<file path="src/rtl/riscv_pkg.sv">
// -----------------------------------------------------------------------------
// riscv_pkg
// Shared definitions for the RV32I pipeline: the data-access size encodings
// carried on the EX/MEM register and the MEM-stage load/store FSM states.
// No ports (package).
// -----------------------------------------------------------------------------
package riscv_pkg;

  // mem_size encodings; 2'd3 is reserved and treated as an illegal access
  localparam logic [1:0] MEM_B = 2'd0;
  localparam logic [1:0] MEM_H = 2'd1;
  localparam logic [1:0] MEM_W = 2'd2;

  typedef enum logic [1:0] {
    IDLE = 2'd0,
    REQ  = 2'd1,
    WAIT = 2'd2,
    DONE = 2'd3
  } lsu_state_t;

endpackage

</file>
<file path="src/rtl/lsu_align.sv">
// -----------------------------------------------------------------------------
// lsu_align
// Purely combinational lane logic for the load/store unit.
//   Store side : st_size, st_offset, rs2 -> be (byte enables), wdata (lanes)
//   Load side  : ld_size, ld_offset, ld_sign, rdata -> ldata (extended)
// The store side works on the live EX/MEM request; the load side works on the
// size/offset/sign captured when the transaction was launched.
// -----------------------------------------------------------------------------
module lsu_align
  import riscv_pkg::*;
(
  input  logic [1:0]  st_size,
  input  logic [1:0]  st_offset,
  input  logic [31:0] rs2,
  output logic [3:0]  be,
  output logic [31:0] wdata,
  input  logic [1:0]  ld_size,
  input  logic [1:0]  ld_offset,
  input  logic        ld_sign,
  input  logic [31:0] rdata,
  output logic [31:0] ldata
);

  logic [31:0] shifted;

  // Replicating the narrow store data across all lanes means the memory only
  // has to honour the byte enables; it never needs to know the offset.
  always_comb begin
    be    = 4'b1111;
    wdata = rs2;
    case (st_size)
      MEM_B: begin
        be    = 4'b0001 << st_offset;
        wdata = {4{rs2[7:0]}};
      end
      MEM_H: begin
        be    = 4'b0011 << st_offset;
        wdata = {2{rs2[15:0]}};
      end
      default: begin
        be    = 4'b1111;
        wdata = rs2;
      end
    endcase
  end

  // Bring the addressed lane down to bit 0, then extend; word loads ignore sign.
  always_comb begin
    shifted = rdata >> {ld_offset, 3'b000};
    ldata   = shifted;
    case (ld_size)
      MEM_B:   ldata = {{24{ld_sign & shifted[7]}}, shifted[7:0]};
      MEM_H:   ldata = {{16{ld_sign & shifted[15]}}, shifted[15:0]};
      default: ldata = shifted;
    endcase
  end

endmodule

</file>
<file path="src/rtl/mem_stage_lsu.sv">
// -----------------------------------------------------------------------------
// mem_stage_lsu
// Memory-stage load/store unit. Runs one req/gnt/rvalid bus transaction per
// EX/MEM access and stalls the upstream pipeline while it is in flight.
//   clk, reset (async, active-low)
//   EX/MEM side : mem_read, mem_write, sign, mem_size, alu, rs2
//   Bus side    : bus_req, bus_we, bus_addr, bus_be, bus_wdata (out, registered)
//                 bus_gnt, bus_rvalid, bus_rdata (in)
//   Pipeline    : stall (comb), load_data/load_valid (registered), fault (pulse)
// -----------------------------------------------------------------------------
module mem_stage_lsu
  import riscv_pkg::*;
#(
  parameter int ADDR_W = 32
) (
  input  logic              clk,
  input  logic              reset,
  input  logic              mem_read,
  input  logic              mem_write,
  input  logic              sign,
  input  logic [1:0]        mem_size,
  input  logic [31:0]       alu,
  input  logic [31:0]       rs2,
  output logic              bus_req,
  output logic              bus_we,
  output logic [ADDR_W-1:0] bus_addr,
  output logic [3:0]        bus_be,
  output logic [31:0]       bus_wdata,
  input  logic              bus_gnt,
  input  logic              bus_rvalid,
  input  logic [31:0]       bus_rdata,
  output logic              stall,
  output logic [31:0]       load_data,
  output logic              load_valid,
  output logic              fault
);

  lsu_state_t  state_q, state_d;

  logic        access;
  logic        illegal;
  logic        launch;
  logic [3:0]  st_be;
  logic [31:0] st_wdata;
  logic [31:0] ld_data;

  // Load-side context kept from launch so the result is independent of
  // whatever EX/MEM shows later.
  logic [1:0]  off_q;
  logic [1:0]  size_q;
  logic        sign_q;

  assign access  = mem_read | mem_write;
  assign illegal = (mem_read & mem_write)
                 | (mem_size == 2'd3)
                 | ((mem_size == MEM_H) & alu[0])
                 | ((mem_size == MEM_W) & (alu[1:0] != 2'b00));
  assign launch  = (state_q == IDLE) & access & ~illegal;

  // Gated with reset so the stall drops immediately when reset is asserted,
  // even if EX/MEM still shows a valid access.
  assign stall = reset & (launch | (state_q == REQ) | (state_q == WAIT));

  lsu_align u_align (
    .st_size   (mem_size),
    .st_offset (alu[1:0]),
    .rs2       (rs2),
    .be        (st_be),
    .wdata     (st_wdata),
    .ld_size   (size_q),
    .ld_offset (off_q),
    .ld_sign   (sign_q),
    .rdata     (bus_rdata),
    .ldata     (ld_data)
  );

  always_comb begin
    state_d = state_q;
    case (state_q)
      IDLE:    if (launch) state_d = REQ;
      REQ:     if (bus_gnt) state_d = bus_we ? DONE : WAIT;
      WAIT:    if (bus_rvalid) state_d = DONE;
      DONE:    state_d = IDLE;
      default: state_d = IDLE;
    endcase
  end

  // fault and load_valid default low every cycle so they can only ever be
  // single-cycle pulses; bus fields are frozen between launch and the next one.
  always_ff @(posedge clk or negedge reset) begin
    if (!reset) begin
      state_q    <= IDLE;
      bus_req    <= 1'b0;
      bus_we     <= 1'b0;
      bus_addr   <= '0;
      bus_be     <= 4'b0000;
      bus_wdata  <= 32'h0;
      off_q      <= 2'b00;
      size_q     <= MEM_B;
      sign_q     <= 1'b0;
      load_data  <= 32'h0;
      load_valid <= 1'b0;
      fault      <= 1'b0;
    end else begin
      state_q    <= state_d;
      fault      <= 1'b0;
      load_valid <= 1'b0;
      case (state_q)
        IDLE: begin
          if (access && illegal) begin
            fault <= 1'b1;
          end else if (launch) begin
            bus_req   <= 1'b1;
            bus_we    <= mem_write;
            bus_addr  <= {alu[ADDR_W-1:2], 2'b00};
            bus_be    <= st_be;
            bus_wdata <= st_wdata;
            off_q     <= alu[1:0];
            size_q    <= mem_size;
            sign_q    <= sign;
          end
        end
        REQ: begin
          if (bus_gnt) bus_req <= 1'b0;
        end
        WAIT: begin
          if (bus_rvalid) begin
            load_data  <= ld_data;
            load_valid <= 1'b1;
          end
        end
        default: ;
      endcase
    end
  end

endmodule

</file>
<file path="config.mk">
export PLATFORM = asap7
export DESIGN_NAME = mem_stage_lsu
export DESIGN_NICKNAME = d
export VERILOG_FILES = /design/src/rtl/riscv_pkg.sv /design/src/rtl/lsu_align.sv /design/src/rtl/mem_stage_lsu.sv
export SDC_FILE = /design/constraint.sdc
export NUM_CORES = 1
export LEC_CHECK = 0
export BUFFER_PORTS_ARGS = -buffer_cell BUFx4_ASAP7_75t_R
export CAP_MARGIN = 10
export CORE_ASPECT_RATIO = 0.8
export CORE_MARGIN = 1
export CORE_UTILIZATION = 30
export CORNER = BC
export DETAILED_ROUTE_END_ITERATION = 10
export REMOVE_ABC_BUFFERS = 1
export SYNTH_ARGS = -nofsm -noshare
export SYNTH_HDL_FRONTEND = slang
export SYNTH_SLANG_ARGS = --single-unit
</file>
<file path="constraint.sdc">
# times in ps, capacitances in fF
create_clock -name clk -period 450 [get_ports clk]
set_input_delay 0 -clock clk [delete_from_list [all_inputs] [get_ports clk]]
set_output_delay 0 -clock clk [all_outputs]
set_load 5 [all_outputs]
</file>
<file path="asap7_excerpts/config.mk">
# Some lines of asap7/config.mk
# A value set with ?= is a default, which the design's own settings replace.
export DONT_USE_CELLS          = *x1p*_ASAP7* *xp*_ASAP7*
export DONT_USE_CELLS          += SDF* ICG*
export IO_PLACER_H             ?= M4
export IO_PLACER_V             ?= M5
export PLACE_DENSITY ?= 0.60
export MIN_ROUTING_LAYER       ?= M2
export MIN_CLK_ROUTING_LAYER   ?= M4
export MAX_ROUTING_LAYER       ?= M7
</file>
<file path="asap7_excerpts/tech.lef">
# Some lines of asap7/lef/asap7_tech_1x_201209.lef
LAYER M1
  TYPE ROUTING ;
  DIRECTION VERTICAL ;
  PITCH 0.036 ;
  WIDTH 0.018 ;
END M1
LAYER M2
  TYPE ROUTING ;
  DIRECTION HORIZONTAL ;
  WIDTH 0.018 ;
  PITCH 0.045 0.036 ;
END M2
LAYER M3
  TYPE ROUTING ;
  DIRECTION VERTICAL ;
  PITCH 0.036 ;
  WIDTH 0.018 ;
END M3
LAYER M4
  TYPE ROUTING ;
  DIRECTION HORIZONTAL ;
  PITCH 0.048 ;
  WIDTH 0.024 ;
END M4
LAYER M5
  TYPE ROUTING ;
  DIRECTION VERTICAL ;
  PITCH 0.048 ;
  WIDTH 0.024 ;
END M5
LAYER M6
  TYPE ROUTING ;
  DIRECTION HORIZONTAL ;
  PITCH 0.064 ;
  WIDTH 0.032 ;
END M6
LAYER M7
  TYPE ROUTING ;
  DIRECTION VERTICAL ;
  PITCH 0.064 ;
  WIDTH 0.032 ;
  TYPE ROUTING ;
  DIRECTION VERTICAL ;
END M7
# Some lines of asap7/lef/asap7sc7p5t_28_R_1x_220121a.lef
SITE asap7sc7p5t
  CLASS CORE ;
  SIZE 0.054 BY 0.270 ;
END asap7sc7p5t
</file>
<file path="asap7_excerpts/setRC.tcl">
# Some lines of asap7/setRC.tcl
# kohm/um and fF/um, for estimates until the routed wires are extracted.
set_layer_rc -layer M2 -resistance 4.62311E-02 -capacitance 1.84542E-01
set_layer_rc -layer M3 -resistance 3.63251E-02 -capacitance 1.53955E-01
set_layer_rc -layer M4 -resistance 2.03083E-02 -capacitance 1.89434E-01
set_layer_rc -layer M5 -resistance 1.93005E-02 -capacitance 1.71593E-01
set_layer_rc -layer M6 -resistance 1.18619E-02 -capacitance 1.76146E-01
set_layer_rc -layer M7 -resistance 1.25311E-02 -capacitance 1.47030E-01
set_wire_rc -signal -resistance 3.23151E-02 -capacitance 1.73323E-01
set_wire_rc -clock -resistance 5.13971E-02 -capacitance 1.44549E-01
</file>
<file path="asap7_excerpts/cells.lib">
/* Parts of the Liberty data used for synthesis and timing (excerpt, values as in the source). It
   holds, for a selection of cell families, the type with the most total area after synthesis (run
   1). Some cells of the worst setup path after layout (run 1) are included. Some of that path's
   arcs have their delay table, with only the index points near the path's slews and loads. Of an
   arc's conditions, only those that set its delay on the path are kept. Further tables are
   examples, with their first few index points only. All files have the units and conditions of the
   first. Other cells, attributes and tables are omitted. */
/* asap7/lib/NLDM/asap7sc7p5t_AO_RVT_FF_nldm_211120.lib.gz */
library (asap7sc7p5t_AO_RVT_FF_nldm_211120) {
  delay_model : table_lookup;
  capacitive_load_unit (1,ff);
  leakage_power_unit : "1pW";
  time_unit : "1ps";
  voltage_unit : "1V";
  nom_temperature : 0;
  nom_voltage : 0.77;
  operating_conditions (PVT_0P77V_0C) {
    process : 1;
    temperature : 0;
    voltage : 0.77;
  }
  lu_table_template (delay_template_7x7_x1) {
    variable_1 : input_net_transition;
    variable_2 : total_output_net_capacitance;
  }
  cell (AO21x1_ASAP7_75t_R) {
    area : 0.08748;
    leakage_power () {
      value : 82.0151;
    }
    pin (Y) {
      direction : output;
      function : "(A1 * A2) + (B)";
    }
    pin (A1) {
      direction : input;
      capacitance : 0.620008;
      rise_capacitance : 0.620008;
      fall_capacitance : 0.611597;
    }
    pin (A2) {
      direction : input;
      capacitance : 0.634173;
      rise_capacitance : 0.634173;
      fall_capacitance : 0.634001;
    }
    pin (B) {
      direction : input;
      capacitance : 0.634463;
      rise_capacitance : 0.626818;
      fall_capacitance : 0.634463;
    }
  }
  cell (AO221x2_ASAP7_75t_R) {
    area : 0.16038;
    pin (Y) {
      direction : output;
      function : "(A1 * A2) + (B1 * B2) + (C)";
      timing () {
        related_pin : "C";
        timing_sense : positive_unate;
        timing_type : combinational;
        when : "(A1 * !A2 * B1 * !B2)";
        cell_fall (delay_template_7x7_x1) {
          index_1 ("20, 40");
          index_2 ("1.44, 2.88");
          values ( \
            "28.9955, 31.9456", \
            "33.3838, 36.3963" \
          );
        }
      }
    }
    pin (A1) {
      direction : input;
      capacitance : 0.523944;
      rise_capacitance : 0.516695;
      fall_capacitance : 0.523944;
    }
    pin (A2) {
      direction : input;
      capacitance : 0.489429;
      rise_capacitance : 0.487333;
      fall_capacitance : 0.489429;
    }
    pin (B1) {
      direction : input;
      capacitance : 0.570629;
      rise_capacitance : 0.570541;
      fall_capacitance : 0.570629;
    }
    pin (B2) {
      direction : input;
      capacitance : 0.537131;
      rise_capacitance : 0.537131;
      fall_capacitance : 0.532441;
    }
    pin (C) {
      direction : input;
      capacitance : 0.533998;
      rise_capacitance : 0.526702;
      fall_capacitance : 0.533998;
    }
  }
}
/* asap7/lib/NLDM/asap7sc7p5t_INVBUF_RVT_FF_nldm_220122.lib.gz */
library (asap7sc7p5t_INVBUF_RVT_FF_nldm_211120) {
  lu_table_template (delay_template_7x7_x1) {
    variable_1 : input_net_transition;
    variable_2 : total_output_net_capacitance;
  }
  cell (BUFx2_ASAP7_75t_R) {
    area : 0.0729;
    pin (Y) {
      direction : output;
      function : "A";
      timing () {
        related_pin : "A";
        timing_sense : positive_unate;
        timing_type : combinational;
        cell_fall (delay_template_7x7_x1) {
          index_1 ("5, 10, 20");
          index_2 ("1.44, 2.88");
          values ( \
            "13.3951, 15.6055", \
            "15.033, 17.2451", \
            "18.1586, 20.3794" \
          );
        }
      }
    }
    pin (A) {
      direction : input;
      capacitance : 0.577042;
      rise_capacitance : 0.577042;
      fall_capacitance : 0.576706;
    }
  }
  cell (INVx1_ASAP7_75t_R) {
    area : 0.04374;
    leakage_power () {
      value : 32.6162;
    }
    pin (Y) {
      direction : output;
      function : "!A";
    }
    pin (A) {
      direction : input;
      capacitance : 0.683716;
      rise_capacitance : 0.683678;
      fall_capacitance : 0.683716;
    }
  }
  cell (INVx2_ASAP7_75t_R) {
    area : 0.05832;
    pin (Y) {
      direction : output;
      function : "!A";
      timing () {
        related_pin : "A";
        timing_sense : negative_unate;
        timing_type : combinational;
        cell_fall (delay_template_7x7_x1) {
          index_1 ("40, 80, 160");
          index_2 ("11.52, 23.04, 46.08");
          values ( \
            "26.9845, 40.8532, 67.3162", \
            "35.3561, 52.8341, 80.2448", \
            "45.5245, 69.041, 104.484" \
          );
        }
      }
    }
    pin (A) {
      direction : input;
      capacitance : 1.32045;
      rise_capacitance : 1.31949;
      fall_capacitance : 1.32045;
    }
  }
}
/* asap7/lib/NLDM/asap7sc7p5t_OA_RVT_FF_nldm_211120.lib.gz */
library (asap7sc7p5t_OA_RVT_FF_nldm_211120) {
  lu_table_template (delay_template_7x7_x1) {
    variable_1 : input_net_transition;
    variable_2 : total_output_net_capacitance;
  }
  cell (OA211x2_ASAP7_75t_R) {
    area : 0.11664;
    pin (Y) {
      direction : output;
      function : "(A1 * B * C) + (A2 * B * C)";
      timing () {
        related_pin : "B";
        timing_sense : positive_unate;
        timing_type : combinational;
        when : "(A1 * A2 * C)";
        cell_fall (delay_template_7x7_x1) {
          index_1 ("5, 10, 20");
          index_2 ("5.76, 11.52, 23.04, 46.08");
          values ( \
            "33.0229, 40.6906, 54.6497, 81.6411", \
            "34.6137, 42.2793, 56.2518, 83.2508", \
            "37.7473, 45.4664, 59.4371, 86.4662" \
          );
        }
      }
    }
    pin (A1) {
      direction : input;
      capacitance : 0.541166;
      rise_capacitance : 0.536639;
      fall_capacitance : 0.541166;
    }
    pin (A2) {
      direction : input;
      capacitance : 0.570419;
      rise_capacitance : 0.570067;
      fall_capacitance : 0.570419;
    }
    pin (B) {
      direction : input;
      capacitance : 0.437017;
      rise_capacitance : 0.437017;
      fall_capacitance : 0.430291;
    }
    pin (C) {
      direction : input;
      capacitance : 0.447261;
      rise_capacitance : 0.447261;
      fall_capacitance : 0.439142;
    }
  }
}
/* asap7/lib/NLDM/asap7sc7p5t_SIMPLE_RVT_FF_nldm_211120.lib.gz */
library (asap7sc7p5t_SIMPLE_RVT_FF_nldm_250407) {
  cell (AND3x1_ASAP7_75t_R) {
    area : 0.08748;
    cell_leakage_power : 64.4823;
    leakage_power () {
      value : 64.4823;
    }
    pin (Y) {
      direction : output;
      function : "(A * B * C)";
    }
    pin (A) {
      direction : input;
      capacitance : 0.653322;
      rise_capacitance : 0.652422;
      fall_capacitance : 0.653322;
    }
    pin (B) {
      direction : input;
      capacitance : 0.612447;
      rise_capacitance : 0.612447;
      fall_capacitance : 0.601276;
    }
    pin (C) {
      direction : input;
      capacitance : 0.645417;
      rise_capacitance : 0.645417;
      fall_capacitance : 0.633478;
    }
  }
}
/* asap7/lib/NLDM/asap7sc7p5t_SEQ_RVT_FF_nldm_220123.lib */
library (asap7sc7p5t_SEQ_RVT_FF_nldm_220123) {
  lu_table_template (delay_template_7x7) {
    variable_1 : input_net_transition;
    variable_2 : total_output_net_capacitance;
  }
  power_lut_template (passive_power_template_7x1) {
    variable_1 : input_transition_time;
  }
  cell (DFFASRHQNx1_ASAP7_75t_R) {
    area : 0.37908;
    leakage_power () {
      value : 190.671;
    }
    pin (QN) {
      direction : output;
      function : "IQN";
      timing () {
        related_pin : "CLK";
        timing_sense : non_unate;
        timing_type : rising_edge;
        cell_rise (delay_template_7x7) {
          index_1 ("20, 40");
          index_2 ("5.76, 11.52, 23.04");
          values ( \
            "60.2201, 76.7139, 107.432", \
            "64.1477, 80.6348, 111.372" \
          );
        }
      }
    }
    pin (CLK) {
      direction : input;
      capacitance : 0.503152;
      rise_capacitance : 0.503152;
      fall_capacitance : 0.502958;
      internal_power () {
        when : "(!D * !RESETN * !SETN * !QN)";
        rise_power (passive_power_template_7x1) {
          index_1 ("5, 10, 20");
          values ( \
            "0.3345, 0.32966, 0.324972" \
          );
        }
      }
    }
    pin (D) {
      direction : input;
      capacitance : 0.623429;
      rise_capacitance : 0.623429;
      fall_capacitance : 0.620511;
    }
    pin (RESETN) {
      direction : input;
      capacitance : 0.802909;
      rise_capacitance : 0.802909;
      fall_capacitance : 0.800303;
    }
    pin (SETN) {
      direction : input;
      capacitance : 1.16446;
      rise_capacitance : 1.16211;
      fall_capacitance : 1.16446;
    }
    ff (IQN,IQNN) {
      clear : "!SETN";
      clocked_on : "CLK";
      next_state : "!D";
      preset : "!RESETN";
    }
  }
}
</file>
==> The excerpt's cells in the synthesized netlist (run 1) <==
{ "synth_cells_by_type": {"columns": ["lib_cell", "count", "total_area_um2"], "rows": [
  ["DFFASRHQNx1", 109, 41.320],
  ["AO21x1", 76, 6.648],
  ["INVx1", 119, 5.205],
  ["AND3x1", 48, 4.199],
  ["OA211x2", 35, 4.082],
  ["BUFx2", 33, 2.406],
  ["AO221x2", 10, 1.604],
  ["INVx2", 2, 0.117],
  ["types not in the excerpt (20)", 181, 18.648],
  ["all cells", 613, 84.229]
]} }

==> Slew, load and delay along the final worst setup path (run 1) <==
Extracted parasitics: loads include the wires, and delays are computed at the effective capacitance, not at the whole load.
{ "layout_launch": {"path_kind": "register -> register", "launch_clock_arrival_ps": 50.5} }
{ "layout_arcs": {"columns": ["lib_cell", "arc", "edge_in_out", "wire_delay_in_ps", "input_slew_ps", "output_load_fF", "arc_delay_ps", "t_out_ps"], "rows": [
  ["DFFASRHQNx1", "CLK to QN", "rise to rise", 0.0, 23.2, 21.73, 102.5, 153.0],
  ["INVx2", "A to Y", "rise to fall", 3.9, 143.4, 19.12, 55.4, 212.3],
  ["AO21x1", "A1 to Y", "fall to fall", 5.4, 87.8, 1.25, 31.5, 249.2],
  ["AO221x1", "B1 to Y", "fall to fall", 0.1, 11.4, 0.58, 20.1, 269.3],
  ["OA211x2", "B to Y", "fall to fall", 0.1, 9.6, 11.69, 40.8, 310.2],
  ["AO221x2", "C to Y", "fall to fall", 3.0, 39.5, 0.66, 31.6, 344.8],
  ["BUFx2", "A to Y", "fall to fall", 0.0, 9.2, 0.77, 13.7, 358.6]
]} }
{ "layout_capture": {"arrival_ps": 358.6, "required_ps": 497.8, "slack_ps": 139.2} }

==> results.py, run 1 <==
metrics = {
    "outcome": {
        "status": "completed",
    },
    "drt": {
        "vias": 7706,
        "wirelength_m2_um": 908,
        "ant_nets": 0,
        "firstDrtPassIters": 4,
        "avgRoutedWirePerCell_um": 1.92,
        "routed_wirelength_um": 2410,
        "drc": 0,
        "drt_iter0_drc": 188,
        "m4_length_um": 341,
        "dr_wl_m3_um": 1070,
        "via_per_inst": 6.12,
    },
    "layout": {
        "fill_cells": 1448,
        "final_cells": 1259,
        "fin_nets": 1249,
        "layout_commonest_cell": "BUFx2",
        "drive_gt1_share_pct": 50.6,
        "antenna_cells": 0,
        "syn_to_final_growth_pct": 54.4,
        "layout_common_cells": "BUFx2, BUFx4, INVx1",
        "post-route-util_pct": 46.9,
    },
    "clock_tree": {
        "cts_resized": 0,
        "path_clk_slew_ps": 28,
        "cts-hold-fix-buffers": 204,
        "insertion_delay_ps": 51,
        "cts_setup_buffers": 0,
        "cts_tree": "built",
        "cts-root-buf": "BUFx4",
        "cts_buffers": 9,
        "clock_sinks": 109,
        "cts.path.max_buffers": 2,
        "htree_levels": 3,
    },
    "floorplanning": {
        "dieArea_um2": 352,
        "fp.dieW_um": 20.7,
        "ios": 210,
        "core_um2": 277,
        "rows": 55,
        "start_util_pct": 30.4,
        "die_h_um": 17.0,
    },
    "worst_setup_path": {
        "cp_slowest_stage_delay_ps": 102,
        "crit_slowest_cell": "DFFASRHQNx1",
        "crit_buf_inv": 2,
        "crit_arrival_ps": 359,
        "critPathCaptureType": "flop",
        "worstPathCellList": "INVx2 -> AO21x1 -> AO221x1 -> OA211x2 -> AO221x2 -> BUFx2",
        "critical_path_required_ps": 498,
        "cpLargestDelayFamily": "compound AO/OA/AOI/OAI gates",
        "critPathLaunchType": "flop",
        "criticalPathCategory": "flop to flop",
        "path_max_fanout": 28,
    },
    "pwr": {
        "cellPowerDensity_nw_per_um2": 16900,
        "p_leak_nw": 68.4,
        "ir_worst_vdd_mv": 3.24,
    },
    "synthesis": {
        "ys_seq_area_share_pct": 49.1,
        "synth_comb_area_leader": "compound AO/OA/AOI/OAI gates",
        "yosysWarnings": 1,
        "synth_top_area_share_pct": 49.1,
        "synth_cells": 613,
        "synth-adder-area-share_pct": 0,
        "synth_top_cell_by_area": "DFFASRHQNx1",
        "synth_ff_type": "DFFASRHQNx1",
        "syn_area_um2": 84.2,
        "yosysUniqueCellTypes": 28,
        "async_flop_share_pct": 100,
        "ys_top_cells_by_area": "DFFASRHQNx1, AO21x1, INVx1",
        "synth_xor_xnor_area_share_pct": 0.190,
        "synth-seq-cells": 109,
        "synth-simple-area-share_pct": 15.5,
        "synth_compound_area_share_pct": 24.5,
        "syn_avg_cell_area_um2": 0.137,
    },
    "place": {
        "place.gp.congestion": 0.554,
        "placement.io_buffers": 207,
        "dp_cells": 1001,
        "dp_hpwl_um": 1630,
    },
    "global_routing": {
        "gr-total-overflow": 0,
        "grt_pass1_vias": 7096,
        "grt_max_degree": 97,
        "grt_pass1_wl_um": 3680,
        "grt_usage_pct": 8.28,
    },
    "sta": {
        "max_slew_margin_pct": 33.1,
        "fin_skew_ps": 3.73,
        "period_needed_ps": 311,
        "rsz0062_at_grt": "false",
        "hold_viol": 0,
        "setup_tns_ps": 0,
        "holdWs_ps": 1.09,
        "fin_crit_sh_pct": 69.1,
        "worst_slew_pin_slew_ps": 214,
        "fmax_mhz": 3220,
        "finalSetupViolCount": 0,
        "slew_viol_final": 0,
    },
    "min_path": {
        "hold_path_class": "input pin to flop",
    },
    "job": {
        "drv_cap": 0,
    },
}
layer usage:
layer | GRT usage, % | share of wire [%] | up-vias
M1 | - | - | 2954
M2 | 18.3 | 38 | 4134
M3 | 15.0 | 44 | 519
M4 | 5.25 | 14 | 99
M5 | 2.43 | 4.0 | 0
M6 | 0 | 0 | 0
M7 | 0 | 0 | -
metrics by stage:
stage | instance area [µm²] | power [W] | worst slack [ps]
floorplan | 85.5 | 0.00150 | 180
global placement | 110 | 0.00193 | 167
detailed placement | 110 | 0.00193 | 163
CTS | 127 | 0.00219 | 146
global route | 130 | 0.00227 | 127
finish | 130 | 0.00219 | 139
where the power goes:
| part | switching (W) | internal (W) | total [W] |
|---|---|---|---|
| Clock | 0.000137 | 0.0000638 | 0.000200 |
| Sequential | 0.000108 | 0.000606 | 0.000714 |
| Combinational | 0.000669 | 0.000608 | 0.00128 |
| Total | 0.000914 | 0.00128 | 0.00219 |
synthesized netlist by cell type, types with 2 or more instances:
master	instances
INVx1	119
DFFASRHQNx1	109
AO21x1	76
AND3x1	48
NAND2x1	44
OA211x2	35
BUFx2	33
AND2x2	32
AOI21x1	27
OA21x2	16
AO221x2	10
AO22x1	8
AOI22x1	8
OR2x2	8
AO221x1	7
BUFx3	6
OR3x1	6
AND2x4	4
BUFx6f	4
NOR2x1	3
INVx2	2
INVx3	2
worst reg2reg max path, stage delays in order, from the launching register on:
cell,delay [ps]
DFFASRHQNx1,102
INVx2,59
AO21x1,37
AO221x1,20
OA211x2,41
AO221x2,35
BUFx2,14
kinds of logic after synthesis:
group | after synthesis
AOI/OAI and AO/OA | 189
xor gates and xnor gates | 1
other | 2
DFF | 109
and+or+nand+nor | 146
buffers and inverters | 166
area by class of cell:
cell class / count / area [µm²] / share of cell area, %
Clock buffer: 10 / 0.991 / 0.763
Sequential cell: 109 / 41.3 / 31.8
Tap cell: 110 / 3.21 / 2.47
Timing Repair Buffer: 454 / 39.3 / 30.2
Clock inverter: 6 / 1.08 / 0.830
Tie cell: 111 / 4.86 / 3.73
Multi-Input combinational cell: 336 / 33.8 / 26.0
Inverter: 123 / 5.47 / 4.20
worst paths after layout:
kind	startpoint	to	slack, ps	depth (start not counted)
setup / recovery	off_q[0]	load_data[26]	139	6
max in group asynchronous	reset	bus_addr[7]	381	5
hold / removal	mem_size[1]	bus_wdata[16]	1	3
min in group asynchronous	reset	load_data[2]	3	5
setup reg to reg	off_q[0]	load_data[26]	139	6
hold reg to reg	load_data[10]	load_data[10]	39	1
sequential cells by signal (all words and copies together), names as in the netlist:
| name | count |
|---|---|
| bus_addr | 30 |
| sign_q | 1 |
| bus_req | 1 |
| load_data | 32 |
| bus_be | 4 |
| size_q | 2 |
| bus_we | 1 |
| load_valid | 1 |
| state_q | 2 |
| bus_wdata | 32 |
| off_q | 2 |
| fault | 1 |
(Power assumes the default switching activity.)
==> run 2: changes to the inputs <==
Clock period 450 ps to 325 ps, I/O delays scaled along.
==> run 2 against run 1 <==
The flow now finishes with violations (negative hold slack). Routed wire length up 0.62%. Global-route usage about the same. Non-clock buffer count up 13. Cell count up 1.0%. Highest routed layer unchanged.
==> results.py, run 2 (synthesis gave the netlist of run 1 again) <==
metrics = {
    "pwr": {
        "p_sw_w": 0.00129,
        "combPwrFrac_pct": 58.2,
        "clockPowerShare_pct": 10.1,
        "intPower_w": 0.00179,
        "cellPowerDensity_nw_per_um2": 23300,
        "p_seq_share_pct": 31.7,
        "p_leak_nw": 69.6,
        "ir_worst_vdd_mv": 4.92,
        "swShare_pct": 41.7,
        "power_w": 0.00308,
    },
    "layout": {
        "fill_cells": 1438,
        "fin_nets": 1262,
        "drive_gt1_share_pct": 51.1,
        "syn_to_final_growth_pct": 56.6,
        "layout.area.seq_um2": 41.3,
        "antenna_cells": 0,
        "layout_common_cells": "BUFx2, BUFx4, INVx1",
        "layout_commonest_cell": "BUFx2",
        "multiInputGateArea_um2": 33.8,
        "reg_top3": "bus_wdata: 32 flops, load_data: 32 flops, bus_addr: 30 flops",
    },
    "place": {
        "dp_hpwl_um": 1640,
        "placement.io_buffers": 207,
        "dpl_worst_slack_ps": 62.5,
        "place.gp.congestion": 0.537,
    },
    "job": {
        "drv_cap": 0,
    },
    "sta": {
        "period_needed_ps": 274,
        "worst_slew_pin_slew_ps": 155,
        "rsz0062_at_grt": "false",
        "slew_viol_final": 0,
        "holdWs_ps": -0.666,
        "setup_tns_ps": 0,
        "layout_setup_ws_ps": 51.0,
        "finalSetupViolCount": 0,
        "fin_skew_ps": 4.66,
        "fin_crit_sh_pct": 84.3,
        "max_slew_margin_pct": 51.6,
        "hold_viol": 2,
        "fmax_mhz": 3650,
    },
    "drt": {
        "avgRoutedWirePerCell_um": 1.91,
        "drc": 0,
        "firstDrtPassIters": 5,
        "ant_nets": 0,
        "via_per_inst": 6.11,
        "vias": 7768,
        "drt_iter0_drc": 172,
        "routed_wirelength_um": 2430,
    },
    "floorplanning": {
        "fp.dieW_um": 20.7,
        "start_util_pct": 30.4,
        "ios": 210,
        "dieArea_um2": 352,
        "die_h_um": 17.0,
        "core_um2": 277,
        "rows": 55,
    },
    "clock_tree": {
        "htree_levels": 3,
        "cts_buffers": 9,
        "cts_tree": "built",
        "path_clk_slew_ps": 26,
        "clock_sinks": 109,
        "cts-root-buf": "BUFx4",
        "cts_resized": 0,
        "insertion_delay_ps": 52,
        "cts.path.max_buffers": 2,
    },
    "global_routing": {
        "grt_max_degree": 75,
        "grt_usage_pct": 8.31,
        "grt_pass1_wl_um": 3710,
        "grt_pass1_vias": 7224,
        "gr-total-overflow": 0,
    },
    "worst_setup_path": {
        "crit_path_end": "stall",
        "r2r-start": "state_q[1]",
        "critPathLaunchType": "flop",
        "r2r_cells": 5,
        "critPathCaptureType": "output pin",
        "criticalPathCategory": "flop to output pin",
        "r2r_end": "bus_addr[16]",
        "crit_arrival_ps": 274,
        "critPathLaunch": "state_q[1]",
        "critical_path_required_ps": 325,
        "path_max_fanout": 46,
        "r2r_slack_ps": 56,
    },
    "min_path": {
        "hold_path_class": "input pin to async pin",
    },
    "outcome": {
        "violations": "negative hold slack",
        "status": "finished, violations left",
    },
}
-- run 2: stage by stage --
| stage | util [%] | area (µm²) | hold slack [ps] | cells |
|---|---|---|---|---|
| finish | 47.5 | 132 | -0.666 | 1272 |
| floorplan | - | 85.5 | -16.9 | 679 |
| global placement | 39.8 | 111 | 15.1 | 1003 |
| detailed placement | 39.8 | 111 | 14.3 | 1003 |
| CTS | 46.3 | 128 | -23.9 | 1224 |
| global route | 47.5 | 132 | -0.219 | 1272 |
-- run 2: how the worst min path moves through the flow --
stage	end
global placement	load_valid
CTS	bus_wdata[31]
floorplan	bus_addr[10]
global route	load_valid
detailed placement	load_data[6]
finish	load_data[1]
-- run 2: routing by layer --
metal / GRT usage (%) / vias to the layer above / wire length [µm] / part of all wire (%)
M7: 0 / - / 0 / 0
M6: 0 / 0 / 0 / 0
M5: 2.06 / 0 / 81 / 3.3
M4: 5.04 / 95 / 354 / 15
M3: 15.5 / 546 / 1090 / 45
M2: 18.3 / 4147 / 901 / 37
M1: - / 2980 / - / -
-- run 2: final cells by class --
class	instances	area share (%)
tap	110	2.43
clock inverter	6	1.36
inverter	123	4.15
multi-input combinational	336	25.7
tie	111	3.68
timing repair buffer	467	30.6
clock buffer	10	0.829
sequential	109	31.3
-- run 2: power by group through the flow --
stage                     Combinational [W]  Clock (W)  Sequential (W)
after floorplan                     0.00110          0        0.000982
after global placement              0.00168          0        0.000991
after detailed placement            0.00168          0        0.000991
after CTS                           0.00178   0.000315        0.000977
after global routing                0.00186   0.000328        0.000991
final                               0.00179   0.000310        0.000977
-- run 2: worst max-delay path, stage by stage (launching register included) --
cell and delay (ps):
DFFASRHQNx1 57, OA211x2 36, AND2x4 26, AND2x4 37, OA21x2 23, BUFx4 22
-- run 2: repair_timing --
item / CTS / global route
endpoints found under the hold margin: 144 / 36
setup endpoints to repair: 0 / 0
hold buffers: 205 / 48
setup buffers: 0 / 0
==> run 3: changes to the inputs <==
Clock period 325 ps to 280 ps, I/O delays scaled along.
==> run 3 against run 2 <==
The run now ends clean. Sequential power rose by 15%. Non-clock buffer count fell by 2. Via count increased by 0.48%. Critical path depth stayed put. Total power rose by 15%. Clock-buffer cell count is the same. Hold slack improved by 2.3 ps. Clock power rose by 8.4%. Setup slack lost 18 ps. Critical path type unchanged.
==> results.py, run 3 (synthesis gave the netlist of run 1 again) <==
metrics = {
    "sta": {
        "worst_slew_pin_slew_ps": 165,
        "max_slew_margin_pct": 48.4,
        "setup_tns_ps": 0,
        "fmax_mhz": 4040,
        "slew_viol_final": 0,
        "fin_crit_sh_pct": 88.4,
        "hold_viol": 0,
        "fin_skew_ps": 4.82,
        "holdWs_ps": 1.59,
        "period_needed_ps": 247,
        "finalSetupViolCount": 0,
        "rsz0062_at_grt": "false",
    },
    "drt": {
        "wirelength_m2_um": 896,
        "via_per_inst": 6.15,
        "m4_length_um": 359,
        "dr_wl_m3_um": 1060,
        "routed_wirelength_um": 2410,
        "drt_iter0_drc": 165,
        "vias": 7805,
        "avgRoutedWirePerCell_um": 1.90,
        "ant_nets": 0,
        "firstDrtPassIters": 4,
        "drc": 0,
    },
    "outcome": {
        "status": "completed",
    },
    "clock_tree": {
        "path_clk_slew_ps": 26,
        "htree_levels": 3,
        "cts_resized": 0,
        "clock_sinks": 109,
        "cts-root-buf": "BUFx4",
        "cts-hold-fix-buffers": 205,
        "cts_setup_buffers": 0,
        "cts_tree": "built",
        "cts.path.max_buffers": 2,
        "cts_buffers": 9,
        "insertion_delay_ps": 52,
    },
    "layout": {
        "syn_to_final_growth_pct": 56.0,
        "antenna_cells": 0,
        "layout_common_cells": "BUFx2, BUFx4, INVx1",
        "final_cells": 1270,
        "reg_top3": "bus_wdata: 32 flops, load_data: 32 flops, bus_addr: 30 flops",
        "multiInputGateArea_um2": 33.8,
        "fill_cells": 1456,
        "layout_commonest_cell": "BUFx2",
        "drive_gt1_share_pct": 51.0,
        "layout.area.seq_um2": 41.3,
        "final_design_area_no_fill_um2": 131,
        "fin_nets": 1260,
    },
    "floorplanning": {
        "rows": 55,
        "fp.dieW_um": 20.7,
        "dieArea_um2": 352,
        "ios": 210,
        "core_um2": 277,
        "die_h_um": 17.0,
        "start_util_pct": 30.4,
    },
    "global_routing": {
        "grt_max_degree": 68,
        "grt_pass1_wl_um": 3670,
        "grt.m2_usage_pct": 18.3,
        "use_m4_pct": 5.37,
        "gr-total-overflow": 0,
        "grt_usage_pct": 8.25,
        "grt_pass1_vias": 7276,
        "grt_busiest_layer": "M2",
        "grt.m3_usage_pct": 15.0,
    },
    "worst_setup_path": {
        "crit_arrival_ps": 247,
        "criticalPathCategory": "flop to output pin",
        "critPathLaunchType": "flop",
        "critical_path_required_ps": 280,
        "path_max_fanout": 30,
        "critPathCaptureType": "output pin",
    },
    "pwr": {
        "cellPowerDensity_nw_per_um2": 27000,
        "ir_worst_vdd_mv": 5.03,
        "power_w": 0.00355,
        "p_leak_nw": 69.3,
    },
    "place": {
        "place.gp.congestion": 0.554,
        "place_area_um2": 111,
        "dp_hpwl_um": 1630,
        "placement.io_buffers": 207,
        "dp_cells": 1005,
    },
    "min_path": {
        "hold_path_class": "input pin to flop",
    },
    "job": {
        "drv_cap": 0,
    },
}
==> run 3: critical path, stage by stage, from the launching register on <==
cell         delay (ps)
DFFASRHQNx1          58
OA211x2              37
AND2x4               23
AND2x4               30
OA21x2               22
BUFx4                21
==> run 3: through the flow <==
step                      utilization (%)  worst slack [ps]
after floorplan                         -              10.1
after global placement               39.9              66.0
after detailed placement             39.9              64.0
after CTS                            46.2              31.6
after global routing                 47.4              24.7
final                                47.4              32.6
==> run 3: area by class of cell <==
cell class              count  share of cell area (%)
clock buffers              10                   0.755
multi-input cells         336                    25.8
flip-flops and latches    109                    31.4
tie cells                 111                    3.70
well taps                 110                    2.44
repair buffers            465                    30.6
clock inverters             6                    1.17
inverters                 123                    4.16
==> run 3: where the power goes <==
part | internal [W] | total, W | switching, W
sequential | 0.000973 | 0.00112 | 0.000151
clock | 0.000106 | 0.000336 | 0.000230
combinational | 0.000987 | 0.00209 | 0.00110
total | 0.00207 | 0.00355 | 0.00148
==> run 3: worst paths after layout <==
check | from | end | cells after the start | slack [ps]
setup / recovery | state_q[1] | stall | 5 | 33
hold / removal | alu[0] | off_q[0] | 5 | 2
setup reg to reg | off_q[0] | load_data[24] | 6 | 41
hold reg to reg | load_data[15] | load_data[15] | 1 | 39
max in group asynchronous | reset | bus_addr[31] | 5 | 216
min in group asynchronous | reset | size_q[1] | 5 | 2
==> run 3: layer usage <==
metal  vias to the layer above  part of all wire, %
M7                           -                    0
M3                         526                   44
M2                        4205                   37
M4                          98                   15
M1                        2976                    -
M5                           0                  3.7
M6                           0                    0
